`config.mk`:
```
export PLATFORM = asap7
export DESIGN_NAME = alu_op_sequencer_flat
export DESIGN_NICKNAME = d
export VERILOG_FILES = /design/src/rtl/alu_pkg.sv /design/src/rtl/alu_op_sequencer_if.sv /design/src/rtl/alu_op_sequencer.sv /design/src/flat_wrapper.sv
export SDC_FILE = /design/constraint.sdc
export NUM_CORES = 1
export LEC_CHECK = 0
export BUFFER_PORTS_ARGS = -buffer_cell BUFx2_ASAP7_75t_R
export CORE_UTILIZATION = 54
export CORNER = TC
export DETAILED_ROUTE_END_ITERATION = 8
export PLACE_DENSITY = 0.91
export SYNTH_ARGS = -nofsm -noshare
export SYNTH_HDL_FRONTEND = slang
export SYNTH_SLANG_ARGS = --single-unit
```
`constraint.sdc`:
```
# times in ps, capacitances in fF
create_clock -name clk -period 360 [get_ports clk]
set_input_delay 54 -clock clk [delete_from_list [all_inputs] [get_ports clk]]
set_output_delay 54 -clock clk [all_outputs]
set_load 2 [all_outputs]
```
`src/rtl/alu_pkg.sv`:
```
// Shared opcode, writeback-select and state definitions for the ALU
// operation sequencer, plus opcode classification helpers.
package alu_pkg;

    localparam logic [4:0] OP_ADD  = 5'b00000;
    localparam logic [4:0] OP_SUB  = 5'b00001;
    localparam logic [4:0] OP_MUL  = 5'b00010;
    localparam logic [4:0] OP_DIV  = 5'b00011;
    localparam logic [4:0] OP_AND  = 5'b00100;
    localparam logic [4:0] OP_OR   = 5'b00101;
    localparam logic [4:0] OP_SHR  = 5'b00110;
    localparam logic [4:0] OP_SHRA = 5'b00111;
    localparam logic [4:0] OP_SHL  = 5'b01000;
    localparam logic [4:0] OP_ROR  = 5'b01001;
    localparam logic [4:0] OP_ROL  = 5'b01011;
    localparam logic [4:0] OP_NEG  = 5'b01100;
    localparam logic [4:0] OP_NOT  = 5'b01101;

    localparam logic [1:0] WB_GPR = 2'd0;
    localparam logic [1:0] WB_LO  = 2'd1;
    localparam logic [1:0] WB_HI  = 2'd2;

    typedef enum logic [1:0] {
        S_IDLE,
        S_ISSUE,
        S_WB_LO,
        S_WB_HI
    } seq_state_t;

    // 01010 is a hole in the map; everything above 01101 is unused.
    function automatic logic is_legal_opcode(input logic [4:0] op);
        return (op <= OP_NOT) && (op != 5'b01010);
    endfunction

    function automatic logic is_two_word(input logic [4:0] op);
        return (op == OP_MUL) || (op == OP_DIV);
    endfunction

endpackage

```
`src/rtl/alu_op_sequencer_if.sv`:
```
// Request, ALU-drive and writeback bundle for the ALU operation sequencer.
// master: sequencer side. slave: requester / ALU / register-file side.
interface alu_op_sequencer_if;

    logic        req_valid;
    logic        req_ready;
    logic [4:0]  req_opcode;
    logic [31:0] req_ra;
    logic [31:0] req_rb;
    logic [3:0]  req_dest;

    logic [31:0] alu_ra;
    logic [31:0] alu_rb;
    logic [4:0]  alu_opcode;
    logic [63:0] alu_rz;

    logic        wb_valid;
    logic        wb_ready;
    logic [1:0]  wb_sel;
    logic [3:0]  wb_dest;
    logic [31:0] wb_data;

    logic        busy;
    logic        err_div0;
    logic        err_illegal;

    modport master (
        input  req_valid, req_opcode, req_ra, req_rb, req_dest,
        output req_ready,
        output alu_ra, alu_rb, alu_opcode,
        input  alu_rz,
        output wb_valid, wb_sel, wb_dest, wb_data,
        input  wb_ready,
        output busy, err_div0, err_illegal
    );

    modport slave (
        output req_valid, req_opcode, req_ra, req_rb, req_dest,
        input  req_ready,
        input  alu_ra, alu_rb, alu_opcode,
        output alu_rz,
        input  wb_valid, wb_sel, wb_dest, wb_data,
        output wb_ready,
        input  busy, err_div0, err_illegal
    );

endinterface

```
`src/rtl/alu_op_sequencer.sv`:
```
// Issues one op to an external combinational ALU, waits SETTLE_CYCLES,
// captures RZ and writes back one word (GPR) or two (LO then HI).
// Ports: clk, reset (sync, active-high), bus (alu_op_sequencer_if.master).
module alu_op_sequencer
    import alu_pkg::*;
#(
    parameter int SETTLE_CYCLES = 2
) (
    input  logic                   clk,
    input  logic                   reset,
    alu_op_sequencer_if.master     bus
);

    seq_state_t  state;
    logic [3:0]  cnt;
    logic [63:0] z;
    logic [3:0]  dest_q;
    logic        two_q;
    logic        div_q;
    logic        rdy_q;

    localparam logic [3:0] CNT_LAST = 4'(SETTLE_CYCLES - 1);

    // Gated with reset so the request port is closed during the reset cycle itself.
    assign bus.req_ready = rdy_q & ~reset;

    always_ff @(posedge clk) begin
        if (reset) begin
            state           <= S_IDLE;
            cnt             <= '0;
            z               <= '0;
            dest_q          <= '0;
            two_q           <= 1'b0;
            div_q           <= 1'b0;
            rdy_q           <= 1'b0;
            bus.alu_ra      <= '0;
            bus.alu_rb      <= '0;
            bus.alu_opcode  <= '0;
            bus.wb_valid    <= 1'b0;
            bus.wb_sel      <= WB_GPR;
            bus.wb_dest     <= '0;
            bus.wb_data     <= '0;
            bus.busy        <= 1'b0;
            bus.err_div0    <= 1'b0;
            bus.err_illegal <= 1'b0;
        end else begin
            bus.err_div0    <= 1'b0;
            bus.err_illegal <= 1'b0;
            unique case (state)
                S_IDLE: begin
                    rdy_q <= 1'b1;
                    if (bus.req_valid && rdy_q) begin
                        if (!is_legal_opcode(bus.req_opcode)) begin
                            bus.err_illegal <= 1'b1;
                        end else if (bus.req_opcode == OP_DIV &&
                                     bus.req_rb == '0) begin
                            bus.err_div0 <= 1'b1;
                        end else begin
                            bus.alu_ra     <= bus.req_ra;
                            bus.alu_rb     <= bus.req_rb;
                            bus.alu_opcode <= bus.req_opcode;
                            dest_q         <= bus.req_dest;
                            two_q          <= is_two_word(bus.req_opcode);
                            div_q          <= (bus.req_opcode == OP_DIV);
                            cnt            <= '0;
                            rdy_q          <= 1'b0;
                            bus.busy       <= 1'b1;
                            state          <= S_ISSUE;
                        end
                    end
                end
                S_ISSUE: begin
                    cnt <= cnt + 4'd1;
                    if (cnt == CNT_LAST) begin
                        z            <= bus.alu_rz;
                        bus.wb_valid <= 1'b1;
                        state        <= S_WB_LO;
                        if (two_q) begin
                            bus.wb_sel  <= WB_LO;
                            bus.wb_dest <= '0;
                            // Divider packs {quotient, remainder}; quotient goes first.
                            bus.wb_data <= div_q ? bus.alu_rz[63:32]
                                                 : bus.alu_rz[31:0];
                        end else begin
                            bus.wb_sel  <= WB_GPR;
                            bus.wb_dest <= dest_q;
                            bus.wb_data <= bus.alu_rz[31:0];
                        end
                    end
                end
                S_WB_LO: begin
                    if (bus.wb_ready) begin
                        if (two_q) begin
                            bus.wb_sel  <= WB_HI;
                            bus.wb_data <= div_q ? z[31:0] : z[63:32];
                            state       <= S_WB_HI;
                        end else begin
                            bus.wb_valid <= 1'b0;
                            bus.wb_sel   <= WB_GPR;
                            bus.wb_dest  <= '0;
                            bus.wb_data  <= '0;
                            bus.busy     <= 1'b0;
                            rdy_q        <= 1'b1;
                            state        <= S_IDLE;
                        end
                    end
                end
                S_WB_HI: begin
                    if (bus.wb_ready) begin
                        bus.wb_valid <= 1'b0;
                        bus.wb_sel   <= WB_GPR;
                        bus.wb_dest  <= '0;
                        bus.wb_data  <= '0;
                        bus.busy     <= 1'b0;
                        rdy_q        <= 1'b1;
                        state        <= S_IDLE;
                    end
                end
                default: state <= S_IDLE;
            endcase
        end
    end

endmodule

```
`src/flat_wrapper.sv`:
```
// flat-port wrapper written by rule: the top's interface ports become plain ports
module alu_op_sequencer_flat import alu_pkg::*;
#(
    parameter int SETTLE_CYCLES = 2
)
  (clk, reset, bus_req_valid, bus_req_opcode, bus_req_ra, bus_req_rb, bus_req_dest, bus_req_ready, bus_alu_ra, bus_alu_rb, bus_alu_opcode, bus_alu_rz, bus_wb_valid, bus_wb_sel, bus_wb_dest, bus_wb_data, bus_wb_ready, bus_busy, bus_err_div0, bus_err_illegal);
  alu_op_sequencer_if bus_i ();
  input  logic clk;
  input  logic reset;
  input wire logic [$bits(bus_i.req_valid)-1:0] bus_req_valid;
  input wire logic [$bits(bus_i.req_opcode)-1:0] bus_req_opcode;
  input wire logic [$bits(bus_i.req_ra)-1:0] bus_req_ra;
  input wire logic [$bits(bus_i.req_rb)-1:0] bus_req_rb;
  input wire logic [$bits(bus_i.req_dest)-1:0] bus_req_dest;
  output wire logic [$bits(bus_i.req_ready)-1:0] bus_req_ready;
  output wire logic [$bits(bus_i.alu_ra)-1:0] bus_alu_ra;
  output wire logic [$bits(bus_i.alu_rb)-1:0] bus_alu_rb;
  output wire logic [$bits(bus_i.alu_opcode)-1:0] bus_alu_opcode;
  input wire logic [$bits(bus_i.alu_rz)-1:0] bus_alu_rz;
  output wire logic [$bits(bus_i.wb_valid)-1:0] bus_wb_valid;
  output wire logic [$bits(bus_i.wb_sel)-1:0] bus_wb_sel;
  output wire logic [$bits(bus_i.wb_dest)-1:0] bus_wb_dest;
  output wire logic [$bits(bus_i.wb_data)-1:0] bus_wb_data;
  input wire logic [$bits(bus_i.wb_ready)-1:0] bus_wb_ready;
  output wire logic [$bits(bus_i.busy)-1:0] bus_busy;
  output wire logic [$bits(bus_i.err_div0)-1:0] bus_err_div0;
  output wire logic [$bits(bus_i.err_illegal)-1:0] bus_err_illegal;
  assign bus_i.req_valid = bus_req_valid;
  assign bus_i.req_opcode = bus_req_opcode;
  assign bus_i.req_ra = bus_req_ra;
  assign bus_i.req_rb = bus_req_rb;
  assign bus_i.req_dest = bus_req_dest;
  assign bus_req_ready = bus_i.req_ready;
  assign bus_alu_ra = bus_i.alu_ra;
  assign bus_alu_rb = bus_i.alu_rb;
  assign bus_alu_opcode = bus_i.alu_opcode;
  assign bus_i.alu_rz = bus_alu_rz;
  assign bus_wb_valid = bus_i.wb_valid;
  assign bus_wb_sel = bus_i.wb_sel;
  assign bus_wb_dest = bus_i.wb_dest;
  assign bus_wb_data = bus_i.wb_data;
  assign bus_i.wb_ready = bus_wb_ready;
  assign bus_busy = bus_i.busy;
  assign bus_err_div0 = bus_i.err_div0;
  assign bus_err_illegal = bus_i.err_illegal;
  alu_op_sequencer #(.SETTLE_CYCLES(SETTLE_CYCLES)) u_core (.clk(clk), .reset(reset), .bus(bus_i));
endmodule
```
==> results of run 1 <==
stage by stage:
stage	worst slack, ps	cell area [um2]	cells
6_report	-27.1	161	1481
4_1_cts	29.9	158	1447
2_1_floorplan	51.3	127	1020
3_3_place_gp	27.9	144	1317
3_5_place_dp	23.8	144	1317
5_1_grt	0.978	161	1481
path summary, 6_finish.rpt:
kind                                to  depth (start not counted)  slack [ps]                 start
setup / recovery          u_core.z[24]                          5         -27       u_core.state[0]
hold / removal            u_core.z[54]                          2           5        bus_alu_rz[54]
setup reg to reg          u_core.z[24]                          5         -27       u_core.state[0]
hold reg to reg   u_core.bus.wb_sel[1]                          1          57  u_core.bus.wb_sel[1]
routing by layer:
layer / wire [um] / vias to the layer above
M1: - / 4158
M2: 1040 / 5564
M3: 1600 / 876
M4: 338 / 220
M5: 199 / 0
M6: 0 / 0
M7: 0 / -
kinds of logic (layout without fill, tap and decap cells):
family	after synthesis	after routing
flip-flops	188	188
buffers and inverters	249	598
AND/OR/NAND/NOR	183	183
AO/OA/AOI/OAI	400	400
placed cells by master (no fill, tap or decap), drive strengths merged, types with 3 or more instances in the layout:
| cell type | instances |
|---|---|
| NOR2 | 14 |
| OAI21 | 6 |
| INV | 166 |
| AND3 | 5 |
| AO21 | 171 |
| NAND2 | 101 |
| BUF | 427 |
| OA211 | 202 |
| OR3 | 3 |
| OR2 | 5 |
| AOI21 | 4 |
| OR4 | 11 |
| AND2 | 34 |
| DFFHQN | 188 |
| OR5 | 8 |
| OA21 | 13 |
| CKINVDC | 5 |
worst max-delay path: cells and delay by family (launching register included):
family / cells / cell delay, ps
buffers and inverters: 2 / 65
AO/OA/AOI/OAI: 1 / 91
flip-flops: 1 / 70
AND/OR/NAND/NOR: 2 / 44
area by class of cell:
type	instances	share of cell area
clock inverters	11	0.0147
flip-flops and latches	188	0.341
clock buffers	21	0.0284
inverters	160	0.0437
well taps	112	0.0203
repair buffers	406	0.190
multi-input cells	583	0.362
flip-flops by register name, summed over array words and instances (netlist names):
name / flops
u_core.bus.alu_rb: 32
u_core.bus.wb_data: 32
u_core.bus.alu_ra: 32
u_core.z: 64
u_core.bus.wb_sel: 2
u_core.cnt: 4
u_core.bus.wb_valid: 1
u_core.bus.err_div0: 1
u_core.state: 2
u_core.dest_q: 4
u_core.bus.alu_opcode: 5
u_core.bus.busy: 1
u_core.two_q: 1
u_core.bus.err_illegal: 1
u_core.bus.wb_dest: 4
u_core.rdy_q: 1
u_core.div_q: 1
power by group through the flow:
stage / Sequential [W] / Combinational (W) / Clock [W]
after floorplan: 0.000792 / 0.000355 / 0
after global placement: 0.000795 / 0.000448 / 0
after detailed placement: 0.000796 / 0.000451 / 0
after CTS: 0.000772 / 0.000472 / 0.000556
after global routing: 0.000774 / 0.000506 / 0.000575
final: 0.000772 / 0.000484 / 0.000555
repair_timing:
item | 4_1_cts | 5_1_grt
hold buffers | 98 | 34
endpoints found under the hold margin | 98 | 34
resized for setup | 0 | 0
setup buffers | 0 | 0
==> metrics.cfg, run 1 <==
[drt]
wl_per_cell_um=2.14
viasPerCell=7.30
final_antenna_net_count=0
dr.pass1.iters=4
drt_iter0_drc=290
routed_wl_um=3170
drc=0
vias=10800

[placed_design]
globalplace.congestion=0.561
io_buffer_count=252
dpl.hpwl_um=2000

[floorplanning]
rows=56
core-area_um2=231
chipWidth_um=17.3
pin_count=253
die_y_um=17.3
die_area_um2=300
start_util=0.549

[synth]
synthXorXnorAreaFrac=0
synth_fp_nets=1161
synth_flop_cell=DFFHQNx1
synth-compound-area-share=0.328
synthAdderAreaFrac=0
ys_seq_elements=188
ys_warn_count=1
avgSynthCellArea_um2=0.124
ys_types=23
ys_seq_area_frac=0.432
synth_common_cells=OA211x2, DFFHQNx1, AO21x1
yosysTopAreaCell=DFFHQNx1
netlist_instances=1020
async_reset_ff_frac=0
synth.area.top_cells=DFFHQNx1, OA211x2, AO21x1
synthSimpleGateAreaFrac=0.130
synth.most_common_cell=OA211x2
synth_comb_area_leader=compound AO/OA/AOI/OAI gates
synth_area_um2=127
synth_top_area_frac=0.432

[global_route]
grt.total_usage=0.124
grt_util_m3=0.263
overflow=0
grt_max_degree=105
grt_pass1_vias=10100
use_m2=0.258
busiest_layer=M3
grt_pass1_wl_um=4890
grt_util_m4=0.0327

[timing]
worst_slew_pin_slew_ps=350
drv_slew=40
fin_ws_ps=-27.1
finalHoldViolCount=0
setup_tns_ps=-560
hold_slack_ps=4.62
finalCriticalPeriod_ps=387
max_freq_mhz=2580
post-route-period-util=1.08
rsz0062_at_grt=false
fin_skew_ps=6.32
finalSetupViolCount=35
slew_headroom=-0.0941

[outcome]
outcome=complete, but fails checks
failed_checks=slew limit, setup timing

[min_path]
hold_path.class=primary input to flop

[clock_network]
cts_buffers=17
cts.sinks=188
clk_latency_ps=85
path_clk_slew_ps=20
ctsHtreeMaxLevel=4
tritoncts=built
clock_path_buffers=2
cts_root_buf=BUFx4

[critical_path]
endpoint_kind=flop
arrival_ps=461
worst_path_max_delay_cell=OA211x2
required_ps=434
path_cells=INVx1, AND2x2, NAND2x1, BUFx6f, OA211x2
crit_fanout=104
slowest_delay_ps=91
worstSetupPathType=flop to flop
cp-start-kind=flop

[flow_run]
max-cap-violations=0

[power_and_ir_drop]
clkPwrFrac=0.306
p_leak_nw=162
p_int_w=0.00125
p_comb_frac=0.267
power.density_nw_per_um2=11300
total_power_w=0.00181
total_switching_power_w=0.000557
swShare=0.308
power_frac_seq=0.426
vdd_drop_max_mv=4.16

[cells_and_area]
multi_input_area_um2=58.1
diodes=0
nFillCells=1029
nets=1497
layout-drive-gt1-share=0.507
area_growth_pct=26.6
final_core_util=0.695
regArea_um2=54.8

Power figures use the tool's default switching activity.
==> run 2: changes to the inputs <==
PLACE_DENSITY = 0.82   (was 0.91)
==> metrics.cfg, run 2 (synthesis gave the netlist of run 1 again) <==
[outcome]
outcome=finished, final reports clean  ; was complete, but fails checks

[critical_path]
r2r-start=u_core.state[0]  ; unchanged
endpoint=u_core.bus.wb_data[24]  ; was u_core.z[24]
slowest_delay_ps=70  ; was 91 ps
required_ps=430  ; was 434 ps
worstSetupPathDepth=7  ; was 5
reg2reg_slack_ps=19  ; was -27 ps
worst_path_max_delay_cell=DFFHQNx1  ; was OA211x2
cp-start-kind=flop  ; unchanged
arrival_ps=410  ; was 461 ps
crit_start=u_core.state[0]  ; unchanged
worstSetupPathType=flop to flop  ; unchanged
cpMostUsedCell=NAND2x1
r2r_cells=7  ; was 5
critPathTopFamily=simple AND/OR/NAND/NOR gates  ; was compound AO/OA/AOI/OAI gates
crit_fanout=65  ; was 104
path_cells=INVx1, AND2x2, NAND2x1, OA21x2, BUFx6f, NAND2x1, OA211x2  ; was INVx1, AND2x2, NAND2x1, BUFx6f, OA211x2
worstReg2RegEnd=u_core.bus.wb_data[24]  ; was u_core.z[24]
crit_buf_inv=2  ; unchanged
endpoint_kind=flop  ; unchanged

[global_route]
grt_max_degree=128  ; was 105
grt_pass1_vias=9898  ; was 10100
grt_pass1_wl_um=4730  ; was 4890 um
grt.total_usage=0.118  ; was 0.124
overflow=0  ; unchanged

[timing]
finalCriticalPeriod_ps=341  ; was 387 ps
finalSetupViolCount=0  ; was 35
finalHoldViolCount=0  ; unchanged
post-route-period-util=0.946  ; was 1.08
fin_ws_ps=19.5  ; was -27.1 ps
max_freq_mhz=2940  ; was 2580 MHz
drv_slew=0  ; was 40
setup_tns_ps=0  ; was -560 ps
worst_slew_pin_slew_ps=250  ; was 350 ps
rsz0062_at_grt=false  ; unchanged
slew_headroom=0.218  ; was -0.0941
fin_skew_ps=5.30  ; was 6.32 ps

[clock_network]
tritoncts=built  ; unchanged
cts_buffers=17  ; unchanged
clock_path_buffers=2  ; unchanged
clk_latency_ps=84  ; was 85 ps
path_clk_slew_ps=18  ; was 20 ps
ctsHtreeMaxLevel=4  ; unchanged
cts_root_buf=BUFx4  ; unchanged
cts_setup_buffers=0  ; unchanged
cts.sinks=188  ; unchanged

[cells_and_area]
final_common_cell=BUFx2  ; unchanged
area_growth_pct=25.7  ; was 26.6%
diodes=0  ; unchanged
nFillCells=1124  ; was 1029
nets=1491  ; was 1497
largest_reg_flops=64  ; unchanged
layout-drive-gt1-share=0.504  ; was 0.507
final_cell_mix=BUFx2, OA211x2, DFFHQNx1, AO21x1, INVx1  ; unchanged
largest_register=u_core.z  ; unchanged

[placed_design]
globalplace.congestion=0.568  ; was 0.561
io_buffer_count=252  ; unchanged
preCtsSetupSlack_ps=26.3  ; was 23.8 ps
dpl.hpwl_um=1880  ; was 2000 um

[floorplanning]
die_area_um2=300  ; unchanged
die_y_um=17.3  ; unchanged
rows=56  ; unchanged
core-area_um2=231  ; unchanged
pin_count=253  ; unchanged
start_util=0.549  ; unchanged
chipWidth_um=17.3  ; unchanged

[drt]
viasPerCell=7.22  ; was 7.30
wl_per_cell_um=2.04  ; was 2.14 um
dr.pass1.iters=4  ; unchanged
vias=10600  ; was 10800
drc=0  ; unchanged
final_antenna_net_count=0  ; unchanged
drt_iter0_drc=281  ; was 290
routed_wl_um=3010  ; was 3170 um

[power_and_ir_drop]
power.density_nw_per_um2=11200  ; was 11300 nW/um2
p_leak_nw=161  ; was 162 nW
total_power_w=0.00179  ; was 0.00181 W
vdd_drop_max_mv=3.94  ; was 4.16 mV

[flow_run]
max-cap-violations=0  ; unchanged

[min_path]
hold_path.class=primary input to flop  ; unchanged

run 2: area by class of cell:
class	count	area [um2]	share of cell area
multi-input combinational	583	58.1	0.365
sequential	188	54.8	0.344
timing repair buffer	400	29.9	0.187
inverter	160	7.03	0.0441
clock buffer	20	4.36	0.0273
tap	112	3.27	0.0205
clock inverter	11	1.94	0.0122
run 2: power breakdown:
group / switching, W / total (W) / internal, W
sequential: 0.0000366 / 0.000772 / 0.000735
combinational: 0.000251 / 0.000479 / 0.000228
clock: 0.000259 / 0.000537 / 0.000278
total: 0.000547 / 0.00179 / 0.00124
run 2: worst min-delay path by stage:
stage / from / to / slack [ps] / cells after the start
6_report: bus_alu_rz[29] / u_core.z[29] / 5 / 2
5_1_grt: bus_alu_rz[57] / u_core.z[57] / 0.01 / 2
4_1_cts: bus_alu_rz[6] / u_core.z[6] / 0.2 / 2
3_5_place_dp: u_core.bus.wb_sel[1] / u_core.bus.wb_sel[1] / 53 / 1
3_3_place_gp: u_core.bus.wb_sel[1] / u_core.bus.wb_sel[1] / 53 / 1
2_1_floorplan: u_core.bus.wb_sel[1] / u_core.bus.wb_sel[1] / 51 / 1
run 2: repair_timing:
| item | 4_1_cts | 5_1_grt |
|---|---|---|
| gates resized for setup | 0 | 0 |
| hold buffers | 106 | 24 |
| endpoints found under the hold margin | 106 | 23 |
run 2: per-layer routing:
metal | global-route usage | wire, um
M2 | 0.260 | 1080
M3 | 0.238 | 1450
M4 | 0.0372 | 322
M5 | 0.0428 | 155
M6 | 0 | 0
M7 | 0 | 0
run 2: stage by stage:
step / std cells / area, um2 / hold WS [ps] / util
detailed placement: 1313 / 144 / 53.2 / 0.622
CTS: 1450 / 158 / 0.239 / 0.683
global placement: 1313 / 144 / 53.0 / 0.622
global route: 1474 / 159 / 0.0118 / 0.690
floorplan: 1020 / 127 / 51.4 / -
finish: 1474 / 159 / 4.74 / 0.690
==> run 3: changes to the inputs <==
CELL_PAD_IN_SITES_DETAIL_PLACEMENT = 1   (was not set)
CELL_PAD_IN_SITES_GLOBAL_PLACEMENT = 1   (was not set)
CORE_UTILIZATION = 42   (was 54)
PLACE_DENSITY = not set   (was 0.82)
PLACE_DENSITY_LB_ADDON = 0.1   (was not set)
==> metrics.cfg, run 3 (synthesis gave the netlist of run 1 again) <==
[cells_and_area]
largest_reg_flops=64  ; unchanged
nFillCells=2221  ; was 1124
fin_area_um2=162  ; was 159 um2
final_common_cell=BUFx2  ; unchanged
layout-drive-gt1-share=0.509  ; was 0.504
final_cell_mix=BUFx2, OA211x2, DFFHQNx1, AO21x1, INVx1  ; unchanged
nets=1504  ; was 1491
diodes=0  ; unchanged
area_growth_pct=27.5  ; was 25.7%
final_core_util=0.540  ; was 0.690
largest_register=u_core.z  ; unchanged

[timing]
max_freq_mhz=3140  ; was 2940 MHz
finalCriticalPeriod_ps=318  ; was 341 ps
finalHoldViolCount=0  ; unchanged
finalSetupViolCount=0  ; unchanged
fin_ws_ps=42.0  ; was 19.5 ps
worst_slew_pin_slew_ps=143  ; was 250 ps
rsz0062_at_grt=false  ; unchanged
fin_skew_ps=6.94  ; was 5.30 ps
post-route-period-util=0.883  ; was 0.946
drv_slew=0  ; unchanged
slew_headroom=0.552  ; was 0.218
setup_tns_ps=0  ; unchanged

[min_path]
holdPathStages=4  ; was 2
min_from=bus_req_valid  ; was bus_alu_rz[29]
hold_path_end=u_core.bus.err_illegal  ; was u_core.z[29]
hold_path.class=primary input to flop  ; unchanged

[critical_path]
reg2reg_slack_ps=42  ; was 19 ps
endpoint_kind=flop  ; unchanged
r2r_cells=7  ; unchanged
r2r-start=u_core.state[0]  ; unchanged
crit_fanout=34  ; was 65
cp-start-kind=flop  ; unchanged
arrival_ps=388  ; was 410 ps
required_ps=430  ; about the same
worstReg2RegEnd=u_core.bus.wb_sel[1]  ; was u_core.bus.wb_data[24]
worstSetupPathType=flop to flop  ; unchanged

[clock_network]
clock_path_buffers=2  ; unchanged
post_cts_resized=0  ; unchanged
ctsHtreeMaxLevel=4  ; unchanged
cts_root_buf=BUFx4  ; unchanged
cts_setup_buffers=0  ; unchanged
path_clk_slew_ps=19  ; was 18 ps
tritoncts=built  ; unchanged
cts.sinks=188  ; unchanged
clk_latency_ps=87  ; was 84 ps
cts_buffers=17  ; unchanged

[drt]
dr.pass1.iters=3  ; was 4
drt_iter0_drc=234  ; was 281
routed_wl_um=3290  ; was 3010 um
vias=10500  ; was 10600
drc=0  ; unchanged
final_antenna_net_count=0  ; unchanged
wl_per_cell_um=2.19  ; was 2.04 um
viasPerCell=7.01  ; was 7.22

[floorplanning]
rows=64  ; was 56
pin_count=253  ; unchanged
chipWidth_um=19.4  ; was 17.3 um
die_area_um2=376  ; was 300 um2
core-area_um2=300  ; was 231 um2
start_util=0.424  ; was 0.549
die_y_um=19.4  ; was 17.3 um

[global_route]
grt_pass1_wl_um=5100  ; was 4730 um
grt.total_usage=0.106  ; was 0.118
grt_max_degree=71  ; was 128
overflow=0  ; unchanged
grt_pass1_vias=10400  ; was 9898

[power_and_ir_drop]
p_leak_nw=163  ; was 161 nW
power.density_nw_per_um2=11200  ; about the same
vdd_drop_max_mv=3.67  ; was 3.94 mV

[placed_design]
globalplace.congestion=0.556  ; was 0.568
place_area_um2=145  ; was 144 um2
io_buffer_count=252  ; unchanged
preCtsSetupSlack_ps=30.1  ; was 26.3 ps
dpl.hpwl_um=2110  ; was 1880 um

[flow_run]
max-cap-violations=0  ; unchanged

[outcome]
outcome=finished, final reports clean  ; unchanged

==> run 3: changes by cell type in the layout (fill, tap and decap cells not counted), moves of 3 or more <==
cell and change:
BUFx10 +3, INVx8 -3, BUFx2 +8, BUFx6f +4, INVx5 -5, CKINVDCx5p33 +4
==> run 3: layout make-up <==
type | count | area, um2 | area share
clock buffer | 23 | 5.06 | 0.0313
inverter | 160 | 7.03 | 0.0434
clock inverter | 9 | 1.98 | 0.0123
timing repair buffer | 413 | 31.0 | 0.192
tap | 128 | 3.73 | 0.0231
multi-input combinational | 583 | 58.1 | 0.359
sequential | 188 | 54.8 | 0.339
==> run 3: stage by stage <==
| stage | hold WS [ps] | total power, W | std cells |
|---|---|---|---|
| 6_report | 7.50 | 0.00181 | 1504 |
| 3_3_place_gp | 53.2 | 0.00125 | 1334 |
| 2_1_floorplan | 51.4 | 0.00115 | 1020 |
| 4_1_cts | 0.0498 | 0.00183 | 1502 |
| 5_1_grt | 4.23 | 0.00187 | 1504 |
| 3_5_place_dp | 54.0 | 0.00125 | 1334 |
==> run 3: per-layer routing <==
metal / global-route usage / vias to the layer above / routed length, um
M1: - / 4172 / -
M2: 0.236 / 5653 / 1290
M3: 0.214 / 555 / 1550
M4: 0.0369 / 162 / 284
M5: 0.0310 / 0 / 165
M6: 0 / 0 / 0
M7: 0 / - / 0
==> run 3: repair_timing <==
action | CTS | global route
hold buffers | 136 | 2
endpoints found under the hold margin | 135 | 2
setup endpoints to repair | 0 | 0
==> run 3: how the worst max path moves through the flow <==
stage / start / to / depth (start not counted)
after floorplan: u_core.cnt[0] / u_core.bus.wb_data[10] / 9
after global placement: bus_req_rb[23] / u_core.bus.alu_rb[23] / 8
after detailed placement: bus_req_rb[23] / u_core.bus.alu_rb[13] / 8
after CTS: u_core.state[0] / u_core.bus.wb_sel[1] / 7
after global routing: u_core.state[0] / u_core.bus.wb_sel[1] / 7
final: u_core.state[0] / u_core.bus.wb_sel[1] / 7
==> run 3: power breakdown <==
part | switching, W | internal (W) | total [W]
Sequential | 0.0000356 | 0.000735 | 0.000771
Combinational | 0.000254 | 0.000226 | 0.000480
Clock | 0.000252 | 0.000311 | 0.000563
==> run 3: worst max-delay path, stage by stage (launching register included) <==
cell and delay (ps):
DFFHQNx1 70, INVx1 27, AND2x2 29, NAND2x1 21, BUFx3 57, OAI21x1 42, OR2x2 39, AOI21x1 14
